Note: the PDK is modified. The flow below ran on IHP SG13G2 with a modified .lib file, in which the cells' delays, pin capacitances and power were randomly rescaled. The results are therefore not those of the original IHP SG13G2. The other PDK files (.lef, .gds, wire RC) are unchanged.

`src/rtl/racer_pkg.sv`:
```
// Shared constants for the LED racer game core: player indices, controller
// state encoding and winner codes.
package racer_pkg;

  localparam int NB_PLAYERS = 4;

  localparam logic [1:0] GREEN  = 2'd0;
  localparam logic [1:0] RED    = 2'd1;
  localparam logic [1:0] BLUE   = 2'd2;
  localparam logic [1:0] YELLOW = 2'd3;

  localparam logic [2:0] ST_INIT    = 3'd0;
  localparam logic [2:0] ST_REQ     = 3'd1;
  localparam logic [2:0] ST_WAIT_HI = 3'd2;
  localparam logic [2:0] ST_WAIT_LO = 3'd3;
  localparam logic [2:0] ST_RUN     = 3'd4;
  localparam logic [2:0] ST_FINISH  = 3'd5;

  localparam logic [2:0] WIN_NONE   = 3'd0;

  // Winner code is the player index plus one, so zero can mean "no winner".
  function automatic logic [2:0] winner_code(input logic [1:0] idx);
    return {1'b0, idx} + 3'd1;
  endfunction

endpackage

```
`src/rtl/race_move_scheduler_rr_arbiter4.sv`:
```
// Four-way round-robin pick: the first pending player at or after rr_ptr,
// wrapping modulo four. Purely combinational.
module rr_arbiter4
  import racer_pkg::*;
(
  input  logic [3:0] pending,
  input  logic [1:0] rr_ptr,
  output logic [3:0] grant,
  output logic [1:0] grant_idx,
  output logic       any
);

  logic [1:0] cand;

  always_comb begin
    // NOTE: every output gets a default first so no path leaves a latch behind.
    grant_idx = rr_ptr;
    cand      = rr_ptr;
    any       = |pending;
    // Walk from the farthest offset down so the nearest pending player wins.
    for (int k = NB_PLAYERS - 1; k >= 0; k--) begin
      cand = rr_ptr + 2'(k);
      if (pending[cand]) grant_idx = cand;
    end
    grant = any ? (4'b0001 << grant_idx) : 4'b0000;
  end

endmodule

```
`src/rtl/race_move_scheduler.sv`:
```
// LED racer game core: button edge capture, round-robin move scheduling,
// position counters, frame refresh sequencing and winner detection.
module race_move_scheduler
  import racer_pkg::*;
#(
  parameter int NB_LEDS = 49,
  parameter int POS_W   = 6
) (
  input  logic             clk,
  input  logic             FORCE_RESET_N,
  input  logic             GREEN_BTN,
  input  logic             RED_BTN,
  input  logic             BLUE_BTN,
  input  logic             YELLOW_BTN,
  input  logic             frame_busy,
  output logic             update_frame,
  output logic [3:0]       grant,
  output logic [POS_W-1:0] pos_green,
  output logic [POS_W-1:0] pos_red,
  output logic [POS_W-1:0] pos_blue,
  output logic [POS_W-1:0] pos_yellow,
  output logic [2:0]       winner
);

  logic [3:0]       btn, btn_prev, rise;
  logic [3:0]       pending;
  logic [1:0]       rr_ptr;
  logic [2:0]       state;
  logic [POS_W-1:0] pos_q [NB_PLAYERS];

  logic [3:0] arb_grant;
  logic [1:0] arb_idx;
  logic       arb_any;
  logic       do_move;
  logic [3:0] clr;

  assign btn  = {YELLOW_BTN, BLUE_BTN, RED_BTN, GREEN_BTN};
  assign rise = btn & ~btn_prev;

  rr_arbiter4 u_arb (
    .pending   (pending),
    .rr_ptr    (rr_ptr),
    .grant     (arb_grant),
    .grant_idx (arb_idx),
    .any       (arb_any)
  );

  assign do_move = (state == ST_RUN) && (winner == WIN_NONE) && arb_any;
  assign clr     = do_move ? arb_grant : 4'b0000;

  // Set wins over clear so a press landing on its own grant cycle is kept.
  always_ff @(posedge clk or negedge FORCE_RESET_N) begin
    // NOTE: state uses non-blocking assignments so every flop samples pre-edge values.
    if (!FORCE_RESET_N) begin
      btn_prev <= '0;
      pending  <= '0;
    end else begin
      btn_prev <= btn;
      pending  <= (state == ST_FINISH) ? 4'b0000 : ((pending & ~clr) | rise);
    end
  end

  always_ff @(posedge clk or negedge FORCE_RESET_N) begin
    if (!FORCE_RESET_N) begin
      state        <= ST_INIT;
      rr_ptr       <= '0;
      grant        <= '0;
      update_frame <= 1'b0;
      winner       <= WIN_NONE;
      for (int i = 0; i < NB_PLAYERS; i++) pos_q[i] <= '0;
    end else begin
      grant        <= '0;
      update_frame <= 1'b0;
      case (state)
        ST_INIT:    state <= ST_REQ;
        ST_REQ: begin
          if (!frame_busy) begin
            update_frame <= 1'b1;
            state        <= ST_WAIT_HI;
          end
        end
        ST_WAIT_HI: if (frame_busy)  state <= ST_WAIT_LO;
        ST_WAIT_LO: if (!frame_busy) state <= ST_RUN;
        ST_RUN: begin
          if (winner != WIN_NONE) begin
            state <= ST_FINISH;
          end else if (arb_any) begin
            grant          <= arb_grant;
            pos_q[arb_idx] <= pos_q[arb_idx] + POS_W'(1);
            rr_ptr         <= arb_idx + 2'd1;
            if (pos_q[arb_idx] == POS_W'(NB_LEDS - 2)) winner <= winner_code(arb_idx);
            state          <= ST_REQ;
          end
        end
        ST_FINISH:  state <= ST_FINISH;
        default:    state <= ST_INIT;
      endcase
    end
  end

  assign pos_green  = pos_q[GREEN];
  assign pos_red    = pos_q[RED];
  assign pos_blue   = pos_q[BLUE];
  assign pos_yellow = pos_q[YELLOW];

endmodule
```
`config.mk`:
```
export PLATFORM = ihp-sg13g2
export DESIGN_NAME = race_move_scheduler
export DESIGN_NICKNAME = d
export VERILOG_FILES = /design/src/rtl/racer_pkg.sv /design/src/rtl/race_move_scheduler_rr_arbiter4.sv /design/src/rtl/race_move_scheduler.sv
export SDC_FILE = /design/constraint.sdc
export NUM_CORES = 1
export LEC_CHECK = 0
export BUFFER_PORTS_ARGS = -buffer_cell sg13g2_buf_2
export CORE_MARGIN = 17
export CORE_UTILIZATION = 55
export DETAILED_ROUTE_END_ITERATION = 10
export LIB_FILES = /design/modified/sg13g2_stdcell_typ_1p20V_25C.lib
export PLACE_DENSITY_LB_ADDON = 0.05
export SLEW_MARGIN = 30
export SYNTH_ARGS = -nofsm -noshare
export SYNTH_HDL_FRONTEND = slang
export SYNTH_SLANG_ARGS = --single-unit
```
`constraint.sdc`:
```
create_clock -name clk -period 2.6 [get_ports clk]
set_input_delay 0.26 -clock clk [delete_from_list [all_inputs] [get_ports clk]]
set_output_delay 0.26 -clock clk [all_outputs]
set_load 0.005 [all_outputs]
```
`ihp-sg13g2_excerpts/config.mk`:
```
# Excerpt of ihp-sg13g2/config.mk
# The design's config.mk overrides what is set with ?=.
export DONT_USE_CELLS += \
sg13g2_lgcp_1 \
sg13g2_sighold \
sg13g2_slgcp_1 \
sg13g2_dfrbp_2
export CORE_MARGIN ?= 17.5
export PLACE_DENSITY ?= 0.65
export MIN_ROUTING_LAYER    ?= Metal2
export MAX_ROUTING_LAYER    ?= Metal5
```
`ihp-sg13g2_excerpts/tech.lef`:
```
# Excerpt of ihp-sg13g2/lef/sg13g2_tech.lef
LAYER Metal1
  TYPE ROUTING ;
  DIRECTION HORIZONTAL ;
  PITCH 0.42 ;
  WIDTH 0.16 ;
END Metal1
LAYER Metal2
  TYPE ROUTING ;
  DIRECTION VERTICAL ;
  PITCH 0.48 ;
  WIDTH 0.20 ;
END Metal2
LAYER Metal3
  TYPE ROUTING ;
  DIRECTION HORIZONTAL ;
  PITCH 0.42 ;
  WIDTH 0.20 ;
END Metal3
LAYER Metal4
  TYPE ROUTING ;
  DIRECTION VERTICAL ;
  PITCH 0.48 ;
  WIDTH 0.20 ;
END Metal4
LAYER Metal5
  TYPE ROUTING ;
  DIRECTION HORIZONTAL ;
  PITCH 0.42 ;
  WIDTH 0.20 ;
END Metal5
# Excerpt of ihp-sg13g2/lef/sg13g2_stdcell.lef
SITE CoreSite
  CLASS CORE ;
  SIZE 0.48 BY 3.78 ;
END CoreSite
```
`ihp-sg13g2_excerpts/setRC.tcl`:
```
# Excerpt of ihp-sg13g2/setRC.tcl
# Resistance in kohm and capacitance in pF, per um of wire. Final timing uses extracted values instead.
set_layer_rc -layer Metal2 -resistance 2.53519E-03 -capacitance 1.69121E-04
set_layer_rc -layer Metal3 -resistance 1.54329E-03 -capacitance 1.82832E-04
set_layer_rc -layer Metal4 -resistance 6.31424E-04 -capacitance 1.66454E-04
set_layer_rc -layer Metal5 -resistance 6.84051E-04 -capacitance 8.57431E-05
set_wire_rc -signal -resistance 2.07259E-03 -capacitance 1.73072E-04
set_wire_rc -clock -resistance 2.48603E-03 -capacitance 1.44812E-04
```
`ihp-sg13g2_excerpts/modified/cells.lib`:
```
/* modified .lib (not the original values) */
/* An excerpt, not the whole library; the values are the modified ones that the flow read. It holds,
   for a selection of cell families, the type with the most instances after synthesis of run 1. Some
   cells of the worst setup path after layout of run 1 are included. Some of that path's arcs have
   their delay table, with only the index points near the path's slews and loads. Of an arc's
   conditions, only those that set its delay on the path are kept. The other tables are samples, cut
   to their first index points. Everything else is left out. */
/* /design/modified/sg13g2_stdcell_typ_1p20V_25C.lib (modified) */
library (sg13g2_stdcell_typ_1p20V_25C) {
  delay_model : table_lookup;
  capacitive_load_unit (1,pf);
  leakage_power_unit : "1pW";
  time_unit : "1ns";
  voltage_unit : "1V";
  input_threshold_pct_fall : 50;
  input_threshold_pct_rise : 50;
  nom_voltage : 1.2;
  output_threshold_pct_fall : 50;
  output_threshold_pct_rise : 50;
  slew_lower_threshold_pct_fall : 20;
  slew_lower_threshold_pct_rise : 20;
  slew_upper_threshold_pct_fall : 80;
  slew_upper_threshold_pct_rise : 80;
  power_lut_template (POWER_7x7ds1) {
    variable_1 : input_transition_time;
    variable_2 : total_output_net_capacitance;
  }
  lu_table_template (TIMING_DELAY_7x7ds1) {
    variable_1 : input_net_transition;
    variable_2 : total_output_net_capacitance;
  }
  power_lut_template (passive_POWER_7x1ds1) {
    variable_1 : input_transition_time;
  }
  cell (sg13g2_a21oi_1) {
    area : 9.072;
    cell_leakage_power : 132.793;
    pin (Y) {
      direction : "output";
      function : "!((A1*A2)+B1)";
      max_capacitance : 0.3;
      timing () {
        related_pin : "B1";
        timing_sense : negative_unate;
        timing_type : combinational;
        when : "(A1 * !A2)";
        cell_rise (TIMING_DELAY_7x7ds1) {
          index_1 ("0.0186, 0.0966");
          index_2 ("0.001, 0.0234");
          values ( \
            "0.0716879, 0.288169", \
            "0.115788, 0.345253" \
          );
        }
      }
      internal_power () {
        related_pin : "B1";
        rise_power (POWER_7x7ds1) {
          index_1 ("0.0186, 0.0966");
          index_2 ("0.001, 0.0234");
          values ( \
            "0.00205045, 0.00245955", \
            "0.0019961, 0.00223201" \
          );
        }
      }
    }
    pin (A1) {
      direction : "input";
      capacitance : 0.00256183;
    }
    pin (A2) {
      direction : "input";
      capacitance : 0.00259207;
    }
    pin (B1) {
      direction : "input";
      capacitance : 0.00244655;
    }
  }
  cell (sg13g2_and3_1) {
    area : 12.7008;
    cell_leakage_power : 123.196;
    pin (X) {
      direction : "output";
      function : "(A*B*C)";
      max_capacitance : 0.3;
      timing () {
        related_pin : "A";
        timing_sense : positive_unate;
        timing_type : combinational;
        cell_rise (TIMING_DELAY_7x7ds1) {
          index_1 ("0.0186, 0.0966, 0.174");
          index_2 ("0.001, 0.0234");
          values ( \
            "0.123164, 0.226746", \
            "0.166729, 0.271011", \
            "0.198443, 0.304828" \
          );
        }
      }
    }
    pin (A) {
      direction : "input";
      capacitance : 0.00266251;
    }
    pin (B) {
      direction : "input";
      capacitance : 0.00264013;
    }
    pin (C) {
      direction : "input";
      capacitance : 0.0026486;
    }
  }
  cell (sg13g2_buf_1) {
    area : 7.2576;
    pin (X) {
      direction : "output";
      function : "A";
      max_capacitance : 0.3;
      timing () {
        related_pin : "A";
        timing_sense : positive_unate;
        timing_type : combinational;
        cell_rise (TIMING_DELAY_7x7ds1) {
          index_1 ("0.174, 0.3294, 0.6408");
          index_2 ("0.0234, 0.039");
          values ( \
            "0.261292, 0.327945", \
            "0.310137, 0.376665", \
            "0.380982, 0.446939" \
          );
        }
      }
    }
    pin (A) {
      direction : "input";
      capacitance : 0.00242183;
    }
  }
  cell (sg13g2_buf_2) {
    area : 9.072;
    cell_leakage_power : 154.313;
    pin (X) {
      direction : "output";
      function : "A";
      max_capacitance : 0.6;
    }
    pin (A) {
      direction : "input";
      capacitance : 0.00280261;
    }
  }
  cell (sg13g2_dfrbpq_1) {
    area : 48.9888;
    cell_leakage_power : 469.675;
    pin (Q) {
      direction : "output";
      function : "IQ";
      max_capacitance : 0.3;
      timing () {
        related_pin : "CLK";
        timing_sense : non_unate;
        timing_type : rising_edge;
        cell_fall (TIMING_DELAY_7x7ds1) {
          index_1 ("0.0186, 0.0966");
          index_2 ("0.0234, 0.039");
          values ( \
            "0.23003, 0.268104", \
            "0.271538, 0.309763" \
          );
        }
      }
    }
    pin (CLK) {
      direction : "input";
      capacitance : 0.00254811;
      internal_power () {
        rise_power (passive_POWER_7x1ds1) {
          index_1 ("0.0186, 0.0966, 0.174");
          values ( \
            "0.00839557, 0.00810198, 0.00812204" \
          );
        }
      }
    }
    pin (D) {
      direction : "input";
      capacitance : 0.00130605;
    }
    pin (RESET_B) {
      direction : "input";
      capacitance : 0.00467973;
    }
    ff (IQ,IQN) {
      clear : "RESET_B'";
      clocked_on : "CLK";
      next_state : "D";
    }
  }
  cell (sg13g2_inv_1) {
    area : 5.4432;
    cell_leakage_power : 51.6626;
    pin (Y) {
      direction : "output";
      function : "!(A)";
      max_capacitance : 0.3;
      timing () {
        related_pin : "A";
        timing_sense : negative_unate;
        timing_type : combinational;
        cell_rise (TIMING_DELAY_7x7ds1) {
          index_1 ("0.0186, 0.0966, 0.174");
          index_2 ("0.001, 0.0234, 0.039");
          values ( \
            "0.0207703, 0.0857459, 0.129418", \
            "0.0402317, 0.128653, 0.174065", \
            "0.0499539, 0.16264, 0.213349" \
          );
        }
      }
    }
    pin (A) {
      direction : "input";
      capacitance : 0.00346961;
    }
  }
  cell (sg13g2_mux4_1) {
    area : 38.1024;
    cell_leakage_power : 692.813;
    pin (X) {
      direction : "output";
      function : "(A0*(!S0*!S1))+(A1*(S0*!S1))+(A2*(!S0*S1))+(A3*(S0*S1))";
      max_capacitance : 0.3;
      timing () {
        related_pin : "A0";
        timing_sense : positive_unate;
        timing_type : combinational;
        cell_rise (TIMING_DELAY_7x7ds1) {
          index_1 ("0.0186, 0.0966");
          index_2 ("0.001, 0.0234");
          values ( \
            "0.133368, 0.21066", \
            "0.165333, 0.242755" \
          );
        }
      }
      internal_power () {
        related_pin : "S1";
        rise_power (POWER_7x7ds1) {
          index_1 ("0.0186, 0.0966, 0.174");
          index_2 ("0.001, 0.0234");
          values ( \
            "0.00542862, 0.00564704", \
            "0.00564281, 0.00590736", \
            "0.00584133, 0.00604142" \
          );
        }
      }
    }
    pin (A0) {
      direction : "input";
      capacitance : 0.00300499;
    }
    pin (A1) {
      direction : "input";
      capacitance : 0.00298052;
    }
    pin (A2) {
      direction : "input";
      capacitance : 0.00300353;
    }
    pin (A3) {
      direction : "input";
      capacitance : 0.00307023;
    }
    pin (S0) {
      direction : "input";
      capacitance : 0.00890868;
    }
    pin (S1) {
      direction : "input";
      capacitance : 0.00541949;
    }
  }
  cell (sg13g2_nand2_1) {
    area : 7.2576;
    cell_leakage_power : 116.994;
    pin (Y) {
      direction : "output";
      function : "!(A*B)";
      max_capacitance : 0.3;
    }
    pin (A) {
      direction : "input";
      capacitance : 0.0034054;
    }
    pin (B) {
      direction : "input";
      capacitance : 0.00351418;
    }
  }
  cell (sg13g2_nand3_1) {
    area : 9.072;
    pin (Y) {
      direction : "output";
      function : "!(A*B*C)";
      max_capacitance : 0.3;
      timing () {
        related_pin : "A";
        timing_sense : negative_unate;
        timing_type : combinational;
        cell_fall (TIMING_DELAY_7x7ds1) {
          index_1 ("0.0186, 0.0966");
          index_2 ("0.039, 0.0648, 0.108");
          values ( \
            "0.281505, 0.43972, 0.704635", \
            "0.319994, 0.478586, 0.743717" \
          );
        }
      }
    }
    pin (A) {
      direction : "input";
      capacitance : 0.00339813;
    }
    pin (B) {
      direction : "input";
      capacitance : 0.0035512;
    }
    pin (C) {
      direction : "input";
      capacitance : 0.00351542;
    }
  }
  cell (sg13g2_nor2_1) {
    area : 7.2576;
    cell_leakage_power : 106.142;
    pin (Y) {
      direction : "output";
      function : "!(A+B)";
      max_capacitance : 0.3;
    }
    pin (A) {
      direction : "input";
      capacitance : 0.00343597;
    }
    pin (B) {
      direction : "input";
      capacitance : 0.00329854;
    }
  }
  cell (sg13g2_nor3_1) {
    area : 9.072;
    pin (Y) {
      direction : "output";
      function : "!(A+B+C)";
      max_capacitance : 0.3;
      timing () {
        related_pin : "B";
        timing_sense : negative_unate;
        timing_type : combinational;
        cell_rise (TIMING_DELAY_7x7ds1) {
          index_1 ("0.0966, 0.174");
          index_2 ("0.001, 0.0234");
          values ( \
            "0.118674, 0.36764", \
            "0.13828, 0.399914" \
          );
        }
      }
    }
    pin (A) {
      direction : "input";
      capacitance : 0.00340241;
    }
    pin (B) {
      direction : "input";
      capacitance : 0.00341515;
    }
    pin (C) {
      direction : "input";
      capacitance : 0.0032756;
    }
  }
  cell (sg13g2_o21ai_1) {
    area : 9.072;
    cell_leakage_power : 206.423;
    pin (Y) {
      direction : "output";
      function : "!((A1+A2)*B1)";
      max_capacitance : 0.3;
      timing () {
        related_pin : "A1";
        timing_sense : negative_unate;
        timing_type : combinational;
        cell_rise (TIMING_DELAY_7x7ds1) {
          index_1 ("0.0186, 0.0966, 0.174");
          index_2 ("0.001, 0.0234, 0.039");
          values ( \
            "0.0675099, 0.225863, 0.334294", \
            "0.0963018, 0.258592, 0.367309", \
            "0.115023, 0.286603, 0.395717" \
          );
        }
      }
    }
    pin (A1) {
      direction : "input";
      capacitance : 0.00404586;
    }
    pin (A2) {
      direction : "input";
      capacitance : 0.00400872;
    }
    pin (B1) {
      direction : "input";
      capacitance : 0.00385156;
    }
  }
  cell (sg13g2_or2_1) {
    area : 9.072;
    cell_leakage_power : 95.3628;
    pin (X) {
      direction : "output";
      function : "(A+B)";
      max_capacitance : 0.3;
    }
    pin (A) {
      direction : "input";
      capacitance : 0.00222187;
    }
    pin (B) {
      direction : "input";
      capacitance : 0.00206741;
    }
  }
  cell (sg13g2_or3_1) {
    area : 12.7008;
    pin (X) {
      direction : "output";
      function : "(A+B+C)";
      max_capacitance : 0.3;
      timing () {
        related_pin : "C";
        timing_sense : positive_unate;
        timing_type : combinational;
        cell_rise (TIMING_DELAY_7x7ds1) {
          index_1 ("0.0966, 0.174, 0.3294");
          index_2 ("0.001, 0.0234");
          values ( \
            "0.1575, 0.271436", \
            "0.196214, 0.312163", \
            "0.250718, 0.372621" \
          );
        }
      }
    }
    pin (A) {
      direction : "input";
      capacitance : 0.00233481;
    }
    pin (B) {
      direction : "input";
      capacitance : 0.00227487;
    }
    pin (C) {
      direction : "input";
      capacitance : 0.00216277;
    }
  }
  cell (sg13g2_xnor2_1) {
    area : 14.5152;
    cell_leakage_power : 165.552;
    pin (Y) {
      direction : "output";
      function : "!(A^B)";
      max_capacitance : 0.3;
      timing () {
        related_pin : "A";
        timing_sense : non_unate;
        timing_type : combinational;
        cell_rise (TIMING_DELAY_7x7ds1) {
          index_1 ("0.0186, 0.0966");
          index_2 ("0.001, 0.0234");
          values ( \
            "0.0538521, 0.184551", \
            "0.0811184, 0.216397" \
          );
        }
      }
    }
    pin (A) {
      direction : "input";
      capacitance : 0.00640884;
    }
    pin (B) {
      direction : "input";
      capacitance : 0.00580067;
    }
  }
}
```
# results with the modified .lib
* Word level (Yosys, flattened, before mapping) *
Index checks and enable logic that the tools add are counted.

word-level totals
  register bits = 45
  input bits = 7
  output and inout port bits = 32
  logic and storage cells = 83

operators by class
  $add $sub $neg = 6
  magnitude comparators = 6
  eq/ne operators = 10
  shift-type cells = 1
  mux-type cells = 32
  bitwise logic cells = 7
  reduce and logical (&&, ||, !) cells = 10

operator list
  cell                                                number
  bitwise mux 24 bit                                  1
  2-to-1 mux 4 bit                                    6
  2-to-1 mux 6 bit                                    3
  one-hot mux 3 bit (6 select lines)                  1
  2-to-1 mux 3 bit                                    5
  binary-select mux 6 bit (select 2 bit)              1
  demux 6 bit (select 2 bit)                          1
  < comparator 2 x 3 -> 1 bit, second input constant  4
  bitwise AND 4 bit                                   2
  binary-select mux 1 bit (select 2 bit)              4
  2-to-1 mux 2 bit                                    4
  inverter 4 bit                                      2
  AND reduction 4 bit                                 2
  adder 6 x 1 -> 6 bit, second input constant         1
  == test 3 x 2 -> 1 bit, second input constant       2
  == test 3 bit, second input constant                2
  == test 6 bit, second input constant                1
  logical NOT 3 bit                                   2
  2-to-1 mux 1 bit                                    6
  inequality test 2 bit, second input constant        3
  adder 2 x 1 -> 2 bit, second input constant         2
  adder 2 bit, second input constant                  2
  OR 4 bit                                            1
  OR reduction 4 bit                                  1
  11 further kinds                                    13

* Logic depth before layout (Yosys ltp) *
Gate-level depths: netlist of run 1.

  word-level depth = 14
  mapped depth = 10
  gate-level depth less buffers = 8

* Hierarchy *
From an unflattened synthesis of run 1, not the netlist that was laid out.

unflattened totals
  cells, all modules = 230
  area, all modules = 4218.4 um^2

modules (own cells, without submodules)
  module               times used  cells each  area an instance (um^2)  sequential area each (um^2)
  race_move_scheduler  1           191         3844.6                   2204.5
  rr_arbiter4          1           39          373.8                    0.0

* Worst setup path after synthesis of run 1 *
Ideal clock, no wire load.

  kind = register to register
  start point = register pending[2]
  end point = register winner[1]
  setup time = 0.134 ns
  arrival = 1.924 ns
  required time = 2.466 ns
  setup slack = 0.543 ns
  stages on the path, launching flop included = 11
  buffers on the path = 3
  period minus slack after synthesis = 2.057 ns
  path through = dfrbpq_1 or2_1 a22oi_1 nand3_1 buf_8 buf_16 mux4_1 nand4_1 buf_8 nor3_2 a21o_1

on the way
  longest elaborated chain between the ends = 12
  elaborated cells on any way between the ends = 20
  classes of those cells = 1 x add/sub; 1 x eq/ne; 15 x mux; 1 x bitwise; 2 x reduce/logical

RTL lines
  what                                                 RTL line                               source
  start: declaration                                   race_move_scheduler.sv:26              logic [3:0] pending;
  start signal: assignment                             race_move_scheduler.sv:59              pending <= (state == ST_FINISH) ? 4'b0000 : ((pending & ~clr) | rise);
  binary-select mux 1 bit (select 2 bit)               race_move_scheduler_rr_arbiter4.sv:23  if (pending[cand]) grant_idx = cand;
  2-to-1 mux 1 bit (not written as such)               race_move_scheduler_rr_arbiter4.sv:23
  2-to-1 mux 2 bit (4 in a row)                        race_move_scheduler_rr_arbiter4.sv:23
  inverter 2 -> 3 bit (not written as such)            race_move_scheduler.sv:91              if (pos_q[arb_idx] == POS_W'(NB_LEDS - 2)) winner <= winner_code(arb_idx);
  binary-select mux 6 bit (select 2 bit)               race_move_scheduler.sv:91
  2-to-1 mux 6 bit (not written as such) (2 in a row)  race_move_scheduler.sv:91
  == test 6 bit                                        race_move_scheduler.sv:91
  AND reduction 4 bit (no source line)                 -
  end signal: assignment                               race_move_scheduler.sv:91
  end: declaration                                     race_move_scheduler.sv:22              output logic [2:0] winner

Several ways; a longest one is shown, not always the timed one. The select of a mux whose other input is x is not followed.
A chain may end at the register's enable or synchronous reset.

* Worst setup path in the final report of run 1 *
  start point = register pending[3]
  end point = register pos_q (netlist bit pos_red[3])

on the way
  longest elaborated chain between the ends = 12
  elaborated cells on any way between the ends = 25
  classes of those cells = 1 x add/sub; 2 x order compare; 18 x mux; 1 x bitwise; 3 x reduce/logical

RTL lines
  what                                                                                RTL line                               source
  binary-select mux 1 bit (select 2 bit)                                              race_move_scheduler_rr_arbiter4.sv:23
  2-to-1 mux 1 bit (not written as such)                                              race_move_scheduler_rr_arbiter4.sv:23
  2-to-1 mux 2 bit (4 in a row)                                                       race_move_scheduler_rr_arbiter4.sv:23
  inverter 2 -> 3 bit (not written as such)                                           race_move_scheduler.sv:89              pos_q[arb_idx] <= pos_q[arb_idx] + POS_W'(1);
  binary-select mux 6 bit (select 2 bit) (tied with other cells)                      race_move_scheduler.sv:89
  2-to-1 mux 6 bit (not written as such) / logical AND 1 bit (equally long branches)  race_move_scheduler.sv:89
  2-to-1 mux 6 bit (not written as such)                                              race_move_scheduler.sv:89
  adder 6 x 1 -> 6 bit / demux 6 bit (select 2 bit) (equally long branches)           race_move_scheduler.sv:89
  bitwise mux 24 bit                                                                  race_move_scheduler.sv:89
  end signal: indexed assignment                                                      race_move_scheduler.sv:89
  end: declaration                                                                    race_move_scheduler.sv:29              logic [POS_W-1:0] pos_q [NB_PLAYERS];

Several ways; a longest one is shown, not always the timed one. The select of a mux whose other input is x is not followed.

* Cells and area after synthesis of run 1, for the excerpt's cell types *
instances and area
  cell type         number  area of all instances (um^2)
  dfrbpq_1          45      2204.5
  a21oi_1           20      181.4
  nor2_1            19      137.9
  nand2_1           13      94.3
  o21ai_1           11      99.8
  nand3_1           10      90.7
  inv_1             10      54.4
  mux4_1            7       266.7
  xnor2_1           3       43.5
  buf_2             3       27.2
  nor3_1            3       27.2
  and3_1            2       25.4
  or2_1             2       18.1
  buf_1             2       14.5
  or3_1             1       12.7
  other types (18)  48      671.3
  all cells         199     3969.8

* Cell delays on the worst setup path of the routed design of run 1 *
With extracted wires. A load is pins plus wire; the timer also models wire resistance, so a delay can differ from the table's value at that load.

start of the path
  kind = register to register
  clock arrival at the launching flip-flop = 0.3764 ns

arc by arc
  cell type  timing arc  transitions   wire delay to the input (ns)  input slew (ns)  load (pF)  arc delay (ns)
  dfrbpq_1   CLK to Q    rise to fall  0.0000                        0.0716           0.0364     0.2896
  nor3_1     B to Y      fall to rise  0.0006                        0.1283           0.0037     0.1578
  or3_1      C to X      rise to rise  0.0000                        0.1170           0.0086     0.2066
  nand3_1    A to Y      rise to fall  0.0001                        0.0803           0.0466     0.3574
  buf_1      A to X      fall to fall  0.0007                        0.4071           0.0382     0.3646
  nor3_2     A to Y      fall to rise  0.0003                        0.1932           0.0315     0.3148
  buf_1      A to X      rise to rise  0.0002                        0.3334           0.0284     0.3322
  nor2_1     B to Y      rise to fall  0.0006                        0.1889           0.0031     0.0809
  a21oi_1    B1 to Y     fall to rise  0.0000                        0.0569           0.0036     0.1190

at the end point
  arrival = 2.6017 ns
  required time = 2.8239 ns
  setup slack = 0.2222 ns

# results with the modified .lib
==> metrics.md, run 1 <==
| Metric | Value |
|---|---|
| CTS Buffer Depth | `2` |
| Final Hold Fails | `0` |
| Clock Latency Late Sink | `0.38 ns` |
| Crit path kind | `flop to flop` |
| Power density cells | `469 nW/µm²` |
| Critical path depth | `8` |
| Synth Cell Area | `3970 µm²` |
| Die Span Y | `between 100 and 150 µm` |
| Die width | `119 µm` |
| Post-synthesis sequential area ratio | `a little under three fifths` |
| DR WL/cell | `26.8 µm` |
| Area after DPL | `4320 µm²` |
| CTS tree | `done` |
| Setup TNS | `0 ns` |
| Commonest non-fill, non-tap cell in the layout | `dfrbpq_1` |
| CP delay by family, top | `simple AND/OR/NAND/NOR gates` |
| Synthesized net count | `206` |
| Critical path endpoint category | `flop` |
| Post-route DRC | `0` |
| Final Routed Wirelength | `7190 µm` |
| Crit share post-route | `91.5%` |
| RSZ-0062 raised after global routing | `no` |
| Slowest cell on crit path | `nand3_1` |
| WP buf/inv | `2` |
| Share of layout cells above drive strength 1 | `23.9%` |
| YS warnings | `1` |
| Worst slack at placement | `between 0.15 and 0.2 ns` |
| CTS buffer count | `9` |
| H-tree level count | `3` |
| Crit-path max FO | `7` |
| Largest net degree at the start of global routing | `9` |
| First-pass GRT wire length | `10900 µm` |
| Initial Util | `59.2%` |
| Hold Crit Depth | `2` |
| Slew HR | `82.3%` |
| Max-fanout violation count | `0` |
| Worst r2r path cells | `8` |
| Ports | `39` |
| Most frequent cells in the layout | `dfrbpq_1 (45), buf_2 (43), buf_1 (21)` |
| Post-synthesis cell type count | `33` |
| Cell Chain, Critical Path | `nor3_1 -> or3_1 -> nand3_1 -> buf_1 -> nor3_2 -> buf_1 -> nor2_1 -> a21oi_1` |
| WHS Endpoint | `update_frame` |
| Via count | `between 1.5k and 2k` |
| GRT Overall Usage | `7.11%` |
| Fin worst setup slack | `0.222 ns` |
| First-iteration detailed-routing DRC count | `122` |
| HP Class | `input port to flop` |
| Core area | `6710 µm²` |
| Inserted Diodes | `0` |
| Slowest Stage Delay on Critical Path | `0.36 ns` |
| Gate Count Post-Synth | `~200` |
| Min cycle time layout | `about 2.4 ns` |
| Fin area | `4580 µm²` |
| VDD IR max | `0.00352 V` |
| Antenna Violating Nets Remaining | `0` |
| PortBufs | `38` |
| Clock Pin Slew Worst Setup and Hold Paths | `0.07 ns` |
| Final Max Slew Viols | `0` |
| Grt total ovfl | `0` |
| Initial antenna violation count | `0` |
| Placed Instances | `249` |
| Reg2Reg Setup Slack | `0.22 ns` |
| Dpl hpwl | `5460 µm` |
| Register bit total from synthesis | `45` |
| Vias per Instance | `6.34` |
| Root Buffer | `buf_4` |
| Worst Max-Slew Pin Slew | `0.445 ns` |
| Clock Skew | `0.00886 ns` |
| # Taps | `0` |
| Util after Layout | `68.3%` |
| Non-Filler Instances | `~270` |
| Cell row count | `21` |
| Die Area | `14200 µm²` |
| Clock sink count | `45` |
| Status | `finished clean` |
| Setup violations, final | `0` |
| R2R Path End | `pos_red[3]` |
| Hold path start | `frame_busy` |
| Worst r2r src | `pending[3]` |
| NumNets Final | `274` |
| Leak pwr | `197 nW` |
| CP Data Arrival Time | `2.60 ns` |
| Area growth, synth to finish | `15.4%` |
| Avg Inst Size Synth | `19.9 µm²` |
| Startpoint class of the critical path | `flop` |
| Max Fclk | `421 MHz` |
| CP most frequent cell | `buf_1` |
| Placer Congestion | `0.473` |
| Number of global-route vias before repair | `1625` |
| # Max-Cap Violations | `0` |
| CP required | `2.82 ns` |
| TritonRoute pass-1 iters | `4` |
[worst register-to-register path: stages (launching register included)]
cell and delay (ns):
dfrbpq_1 0.29, nor3_1 0.16, or3_1 0.21, nand3_1 0.36, buf_1 0.37, nor3_2 0.32, buf_1 0.33, nor2_1 0.08
a21oi_1 0.12
[through the flow]
| stage | power, mW | hold slack, ns |
|---|---|---|
| floorplan | 1.68 | 0.295 |
| global placement | 1.85 | 0.317 |
| detailed placement | 1.88 | 0.331 |
| CTS | 2.15 | 0.000611 |
| global route | 2.28 | 0.0522 |
| finish | 2.15 | 0.0855 |
[power by group]
group          switching (mW)  internal (mW)  total, mW
Sequential              0.125          0.916       1.04
Combinational           0.451          0.380      0.831
Clock                   0.144          0.130      0.275
[registers in the layout, summed over array words and instances (netlist names)]
signal and flops:
update_frame 1, pos_red 6, btn_prev 4, pos_green 6, rr_ptr 2, grant 4, pos_blue 6, pending 4
state 3, winner 3, pos_yellow 6
[per-layer routing]
metal | GRT usage (%) | vias to the layer above | wire (µm)
Metal1 | - | 871 | -
Metal2 | 18.9 | 778 | 3970
Metal3 | 10.6 | 51 | 3000
Metal4 | 0 | 0 | 220
Metal5 | 0 | - | 0
[cell type report]
class                           count  area [µm²]
Inverter                           10        54.4
Clock buffer                       12         158
Sequential cell                    45        2200
Fill cell                         314        2120
Timing Repair Buffer               66         604
Multi-Input combinational cell    135        1560
[cell families after synthesis]
kind of cell    share of synthesized area, %
buf+inv                                 5.12
simple gates                            17.7
xor+xnor                                2.19
flops                                   55.5
compound gates                          8.91
mux                                     10.6
[cells in the mapped netlist]
cell	number	area (µm²)
dfrbpq_1	45	2200
a21oi_1	20	181
nor2_1	19	138
nand2_1	13	94.3
o21ai_1	11	99.8
inv_1	10	54.4
nand3_1	10	90.7
mux4_1	7	267
nand2b_1	7	63.5
nor2b_1	7	63.5
a21o_1	4	50.8
mux2_1	4	72.6
mux2_2	4	79.8
nor3_2	4	65.3
buf_2	3	27.2
nor3_1	3	27.2
nor4_1	3	32.7
xnor2_1	3	43.5
xor2_1	3	43.5
a22oi_1	2	21.7
and3_1	2	25.4
buf_1	2	14.5
buf_8	2	47.2
or2_1	2	18.1
and2_1	1	9.07
buf_16	1	45.4
buf_4	1	14.5
nand2b_2	1	14.5
nand3b_1	1	12.7
nand4_1	1	10.9
nor2_2	1	10.9
nor2b_2	1	12.7
or3_1	1	12.7
[worst max path at each step]
stage | to | start | slack [ns]
6_report | pos_red[3] | pending[3] | 0.22
5_1_grt | pos_red[2] | pending[3] | 0.02
4_1_cts | pos_green[3] | pending[3] | 0.12
3_5_place_dp | pos_green[3] | pending[3] | 0.16
3_3_place_gp | pos_green[0] | pending[3] | 0.35
2_1_floorplan | winner[1] | pending[2] | 0.54
[repair_timing]
item,in CTS,in global routing
gates resized for setup,0,0
setup buffers,0,3
hold endpoints to repair,2,2
setup endpoints to repair,0,4
hold buffers,2,2
(Power assumes the default switching activity.)
==> run 2, diff against run 1 <==
clock period = 2.4 ns   (was 2.6 ns; I/O delays follow)
# results with the modified .lib
==> run 2 against run 1 <==
Against the previous run:
- combinational power is 11% higher
- utilization is 0.35 points higher
- wire length is 2.6% lower
- via count decreased by 2.9%
- worst hold slack lost 0.032 ns
- worst setup slack worse by 0.054 ns
- first-iteration DRC count shrank 3.3%
- sequential power increased by 9%
- sequential cell count stayed put
- largest cell class unchanged
- largest power group unchanged
==> metrics.md, run 2 (same netlist as run 1, synthesis figures left out) <==
| Metric | Value |
|---|---|
| Largest net degree at the start of global routing | `9 (unchanged)` |
| Final Max Slew Viols | `0 (unchanged)` |
| Die Area | `14200 µm² (unchanged)` |
| Share of layout cells above drive strength 1 | `24.3% (was 23.9%)` |
| Slowest Stage Delay on Critical Path | `0.29 ns (was 0.36 ns)` |
| H-tree level count | `3 (unchanged)` |
| Util after Layout | `68.7% (was 68.3%)` |
| Placer Congestion | `0.474 (was 0.473)` |
| Status | `finished clean (unchanged)` |
| VDD IR max | `0.00664 V (was 0.00352 V)` |
| First-iteration detailed-routing DRC count | `118 (was 122)` |
| Max-fanout violation count | `0 (unchanged)` |
| TritonRoute pass-1 iters | `4 (unchanged)` |
| Fin area | `4610 µm² (was 4580 µm²)` |
| Clock sink count | `45 (unchanged)` |
| Leak pwr | `191 nW (was 197 nW)` |
| Critical path endpoint category | `flop (unchanged)` |
| Cell Chain, Critical Path | `or2_1 -> a22oi_1 -> nand3_1 -> buf_4 -> mux4_1 -> nand4_1 -> nor3_2 -> a21o_1 (was nor3_1 -> or3_1 -> nand3_1 -> buf_1 -> nor3_2 -> buf_1 -> nor2_1 -> a21oi_1)` |
| GRT Overall Usage | `7.27% (was 7.11%)` |
| Root Buffer | `buf_4 (unchanged)` |
| Metal4 track demand over resource | `0.0669% (was 0%)` |
| CP delay by family, top | `simple AND/OR/NAND/NOR gates (unchanged)` |
| PortBufs | `38 (unchanged)` |
| Filler Cells Inserted | `318 (was 314)` |
| DR WL/cell | `25.7 µm (was 26.8 µm)` |
| Slowest cell on crit path | `nand4_1 (was nand3_1)` |
| Placed Instances | `250 (was 249)` |
| Area after DPL | `4330 µm² (was 4320 µm²)` |
| Routed length on Metal2 | `3920 µm (was 3970 µm)` |
| Non-Filler Instances | `272 (was 268)` |
| Dpl hpwl | `5460 µm (about the same)` |
| Clock Pin Slew Worst Setup and Hold Paths | `0.07 ns (about the same)` |
| Min cycle time layout | `2.23 ns (was 2.38 ns)` |
| First-pass GRT wire length | `11200 µm (was 10900 µm)` |
| Crit share post-route | `93.0% (was 91.5%)` |
| RSZ-0062 raised after global routing | `no (unchanged)` |
| WL Metal4 | `163 µm (was 220 µm)` |
| CTS tree | `done (unchanged)` |
| Cell row count | `21 (unchanged)` |
| CP Data Arrival Time | `2.48 ns (was 2.60 ns)` |
| Via count | `1650 (was 1700)` |
| Setup TNS | `0 ns (unchanged)` |
| GR Metal3 Demand/Resource | `11.0% (was 10.6%)` |
| Area growth, synth to finish | `16.0% (was 15.4%)` |
| Worst Max-Slew Pin Slew | `0.421 ns (was 0.445 ns)` |
| Most frequent cells in the layout | `dfrbpq_1 (45), buf_2 (45), buf_1 (23) (was dfrbpq_1 (45), buf_2 (43), buf_1 (21))` |
| Die width | `119 µm (unchanged)` |
| Core area | `6710 µm² (unchanged)` |
| Max Fclk | `448 MHz (was 421 MHz)` |
| HP Class | `input port to flop (unchanged)` |
| GR Util Metal2 | `18.9% (about the same)` |
| CTS buffer count | `9 (unchanged)` |
| Final Routed Wirelength | `7000 µm (was 7190 µm)` |
| Grt total ovfl | `0 (unchanged)` |
| Startpoint class of the critical path | `flop (unchanged)` |
| Power density cells | `510 nW/µm² (was 469 nW/µm²)` |
| # Taps | `0 (unchanged)` |
| Vias per Instance | `6.07 (was 6.34)` |
| Clock Skew | `0.00990 ns (was 0.00886 ns)` |
| Initial antenna violation count | `0 (unchanged)` |
| Clock Latency Late Sink | `0.39 ns (was 0.38 ns)` |
| Post-route DRC | `0 (unchanged)` |
| Inserted Diodes | `0 (unchanged)` |
| NumNets Final | `278 (was 274)` |
| Crit path kind | `flop to flop (unchanged)` |
| CP required | `2.65 ns (was 2.82 ns)` |
| Routed wl Metal3 | `2920 µm (was 3000 µm)` |
| # Max-Cap Violations | `0 (unchanged)` |
| Ports | `39 (unchanged)` |
| Final Hold Fails | `0 (unchanged)` |
| Die Span Y | `119 µm (unchanged)` |
| Gr busiest metal | `Metal2 (unchanged)` |
| Number of global-route vias before repair | `1773 (was 1625)` |
| Setup violations, final | `0 (unchanged)` |
| CTS Buffer Depth | `2 (unchanged)` |
| Initial Util | `59.2% (unchanged)` |
| Antenna Violating Nets Remaining | `0 (unchanged)` |
| Slew HR | `83.2% (was 82.3%)` |
| WP buf/inv | `1 (was 2)` |
| Crit-path max FO | `6 (was 7)` |
==> run 2: cell type report <==
type / instances / area (µm²) / share of cell area (%)
sequential: 45 / 2200 / 47.9
multi-input combinational: 135 / 1560 / 33.9
timing repair buffer: 70 / 628 / 13.6
clock buffer: 12 / 158 / 3.43
inverter: 10 / 54.4 / 1.18
==> run 2: routing by layer <==
metal	vias to the layer above	part of all wire, %
Metal1	879	-
Metal2	742	56
Metal3	29	42
Metal4	0	2.3
Metal5	-	0
==> run 2: worst paths after layout <==
| check | startpoint | end | slack, ns | cells after the start |
|---|---|---|---|---|
| setup / recovery | pending[2] | winner[1] | 0.17 | 8 |
| hold / removal | frame_busy | update_frame | 0.05 | 2 |
| setup reg to reg | pending[2] | winner[1] | 0.17 | 8 |
| hold reg to reg | pos_blue[3] | pos_blue[3] | 0.35 | 2 |
| max in group asynchronous | FORCE_RESET_N | grant[2] | 1.50 | 3 |
| min in group asynchronous | FORCE_RESET_N | grant[1] | 0.12 | 1 |
==> run 2: through the flow <==
step,power (mW),hold slack [ns],setup slack [ns]
after CTS,2.34,0.0355,0.0764
after global placement,2.01,0.319,0.204
after global routing,2.51,0.0152,0.00666
after detailed placement,2.04,0.326,0.118
after floorplan,1.82,0.275,0.343
final,2.35,0.0537,0.168
==> run 2: repair_timing <==
action	in CTS	in global routing
gates resized for setup	0	1
setup buffers	0	6
endpoints found under the setup margin	0	18
hold endpoints to repair	4	0
hold buffers	4	0
==> run 2: worst reg2reg max path: cells and delay by family (launching register included) <==
family | cells | stage delay (ns)
buffers and inverters | 1 | 0.21
AO/OA/AOI/OAI | 2 | 0.43
flip-flops | 1 | 0.26
AND/OR/NAND/NOR | 4 | 0.92
multiplexers | 1 | 0.27
==> run 2: where the power goes <==
group,total [mW],switching (mW),internal (mW)
Sequential,1.13,0.136,0.993
Clock,0.298,0.157,0.141
Combinational,0.923,0.494,0.430
Total,2.35,0.787,1.56
==> run 3, diff against run 2 <==
CORE_UTILIZATION = 29   (was 55)
# results with the modified .lib
==> run 3 against run 2 <==
Against the previous run:
- via count shrank 2.2%
- clock power is essentially flat
- global-route usage shrank 2.3 points
- non-clock buffer count is the same
- sequential cell count is the same
- register-to-register slack is essentially flat
- maximum frequency shrank 0.25%
- final area grew 0.87%
- first-iteration DRC count shrank 64%
- largest cell class unchanged
- highest routed layer unchanged
==> metrics.md, run 3 (same netlist as run 1, synthesis figures left out) <==
| Metric | Value |
|---|---|
| Final Routed Wirelength | `7710 µm (was 7000 µm)` |
| FF/Latch Area | `2200 µm² (unchanged)` |
| GRT Overall Usage | `5.01% (was 7.27%)` |
| Ports | `39 (unchanged)` |
| Via count | `1613 (was 1650)` |
| # Max-Cap Violations | `0 (unchanged)` |
| Crit path kind | `flop to flop (unchanged)` |
| Util after Layout | `35.1% (was 68.7%)` |
| WL Metal4 | `55 µm (was 163 µm)` |
| Slowest cell on crit path | `dfrbpq_1 (was nand4_1)` |
| Hold Crit Depth | `2 (unchanged)` |
| Filler Cells Inserted | `872 (was 318)` |
| First-iteration detailed-routing DRC count | `43 (was 118)` |
| Clock sink count | `45 (unchanged)` |
| # Taps | `0 (unchanged)` |
| R2R Path End | `winner[0] (was winner[1])` |
| Fin area | `4650 µm² (was 4610 µm²)` |
| Setup TNS | `0 ns (unchanged)` |
| Final Max Slew Viols | `0 (unchanged)` |
| Die Area | `22800 µm² (was 14200 µm²)` |
| Die width | `151 µm (was 119 µm)` |
| Largest net degree at the start of global routing | `9 (unchanged)` |
| CP Data Arrival Time | `2.49 ns (was 2.48 ns)` |
| Crit-path max FO | `7 (was 6)` |
| Final Hold Fails | `0 (unchanged)` |
| Core area | `13200 µm² (was 6710 µm²)` |
| CP delay by family, top | `simple AND/OR/NAND/NOR gates (unchanged)` |
| Antenna Violating Nets Remaining | `0 (unchanged)` |
| Root Buffer | `buf_4 (unchanged)` |
| CP required | `2.65 ns (about the same)` |
| Share of layout cells above drive strength 1 | `25.4% (was 24.3%)` |
| Placer Congestion | `0.487 (was 0.474)` |
| Area growth, synth to finish | `17.0% (was 16.0%)` |
| RSZ-0062 raised after global routing | `yes (was no)` |
| Initial antenna violation count | `0 (unchanged)` |
| CTS tree | `done (unchanged)` |
| Inserted Diodes | `0 (unchanged)` |
| Clock Skew | `0.00618 ns (was 0.00990 ns)` |
| Clock Latency Late Sink | `0.38 ns (was 0.39 ns)` |
| NumNets Final | `278 (unchanged)` |
| First-pass GRT wire length | `12200 µm (was 11200 µm)` |
| VDD IR max | `0.00680 V (was 0.00664 V)` |
| Worst r2r src | `pending[2] (unchanged)` |
| Startpoint class of the critical path | `flop (unchanged)` |
| Initial Util | `30.0% (was 59.2%)` |
| Vias per Instance | `5.93 (was 6.07)` |
| Post-route DRC | `0 (unchanged)` |
| Grt total ovfl | `0 (unchanged)` |
| CTS buffer count | `9 (unchanged)` |
| CTS Buffer Depth | `2 (unchanged)` |
| Number of global-route vias before repair | `1803 (was 1773)` |
| PortBufs | `38 (unchanged)` |
| Dpl hpwl | `5970 µm (was 5460 µm)` |
| Critical path depth | `9 (was 8)` |
| Critical path endpoint category | `flop (unchanged)` |
| Crit share post-route | `93.2% (was 93.0%)` |
| Max Fclk | `447 MHz (was 448 MHz)` |
| WP buf/inv | `2 (was 1)` |
| Reg2Reg Setup Slack | `0.16 ns (was 0.17 ns)` |
| Hold path start | `frame_busy (unchanged)` |
| Die Span Y | `151 µm (was 119 µm)` |
| HP Class | `input port to flop (unchanged)` |
| Min cycle time layout | `2.24 ns (was 2.23 ns)` |
| Multi-input gate area | `1560 µm² (unchanged)` |
| Cell row count | `30 (was 21)` |
| WHS Endpoint | `update_frame (unchanged)` |
| Routed length on Metal2 | `4320 µm (was 3920 µm)` |
| Worst Max-Slew Pin Slew | `0.417 ns (was 0.421 ns)` |
| Power density cells | `515 nW/µm² (was 510 nW/µm²)` |
| Non-Filler Instances | `272 (unchanged)` |
| H-tree level count | `3 (unchanged)` |
| Max-fanout violation count | `0 (unchanged)` |
| Most frequent cells in the layout | `dfrbpq_1 (45), buf_2 (45), a21oi_1 (20), buf_1 (20), nor2_1 (19) (was dfrbpq_1 (45), buf_2 (45), buf_1 (23))` |
| Routed wl Metal3 | `3340 µm (was 2920 µm)` |
| Worst slack at placement | `0.101 ns (was 0.118 ns)` |
| Worst r2r path cells | `9 (was 8)` |
| TritonRoute pass-1 iters | `4 (unchanged)` |
| Slew HR | `83.4% (was 83.2%)` |
| Clock Pin Slew Worst Setup and Hold Paths | `0.07 ns (about the same)` |
| Status | `finished clean (unchanged)` |
| Cell Chain, Critical Path | `or2_1 -> a22oi_1 -> nand3_1 -> buf_8 -> mux4_1 -> nand4_1 -> buf_4 -> nor3_2 -> a21o_1 (was or2_1 -> a22oi_1 -> nand3_1 -> buf_4 -> mux4_1 -> nand4_1 -> nor3_2 -> a21o_1)` |
| Setup violations, final | `0 (unchanged)` |
| Area after DPL | `4380 µm² (was 4330 µm²)` |
| Placed Instances | `253 (was 250)` |
| DR WL/cell | `28.3 µm (was 25.7 µm)` |
| Leak pwr | `717 nW (was 191 nW)` |
| Fin worst setup slack | `0.162 ns (was 0.168 ns)` |
| Slowest Stage Delay on Critical Path | `0.26 ns (was 0.29 ns)` |
## run 3: changes by cell type in the layout (fill, tap and decap cells not counted)
cell,previous run,this run
buf_1,23,20
buf_4,10,11
buf_8,0,2
## run 3: final cells by class
cell class | count | share of cell area [%]
clock buffer | 12 | 3.40
sequential | 45 | 47.4
multi-input combinational | 135 | 33.6
inverter | 10 | 1.17
timing repair buffer | 70 | 14.4
## run 3: per-layer routing
layer / up-vias / track usage (%) / part of all wire (%)
Metal2: 726 / 12.5 / 56
Metal1: 880 / - / -
Metal5: - / 0 / 0
Metal4: 0 / 0 / 0.71
Metal3: 7 / 8.04 / 43
## run 3: stage by stage
step,hold WS (ns),total power [mW]
after floorplan,0.275,1.82
after global placement,0.333,2.10
after detailed placement,0.328,2.09
after CTS,0.0249,2.40
after global routing,0.00950,2.58
final,0.0539,2.39
## run 3: power by group
group	total, mW	switching, mW	internal (mW)
clock	0.301	0.159	0.141
sequential	1.13	0.137	0.993
combinational	0.961	0.496	0.465
total	2.39	0.793	1.60
## run 3: worst max-delay path by stage
stage | start | to | slack, ns
final | pending[2] | winner[0] | 0.16
after global routing | state[0] | pos_green[1] | -0.0003
after CTS | pending[2] | pos_blue[5] | 0.09
after detailed placement | pending[2] | pos_blue[5] | 0.10
after global placement | pending[2] | winner[0] | 0.14
after floorplan | pending[2] | winner[1] | 0.34
## run 3: timing repair
item                                    CTS  global route
setup buffers                             0             3
resized for setup                         0             3
endpoints found under the setup margin    0            14
hold buffers                              4             0
hold endpoints to repair                  4             0
## run 3: worst register-to-register path, stage by stage (launching register included)
cell and delay [ns]:
dfrbpq_1 0.26, or2_1 0.22, a22oi_1 0.19, nand3_1 0.23, buf_8 0.23, mux4_1 0.25
nand4_1 0.14, buf_4 0.18, nor3_2 0.17, a21o_1 0.24
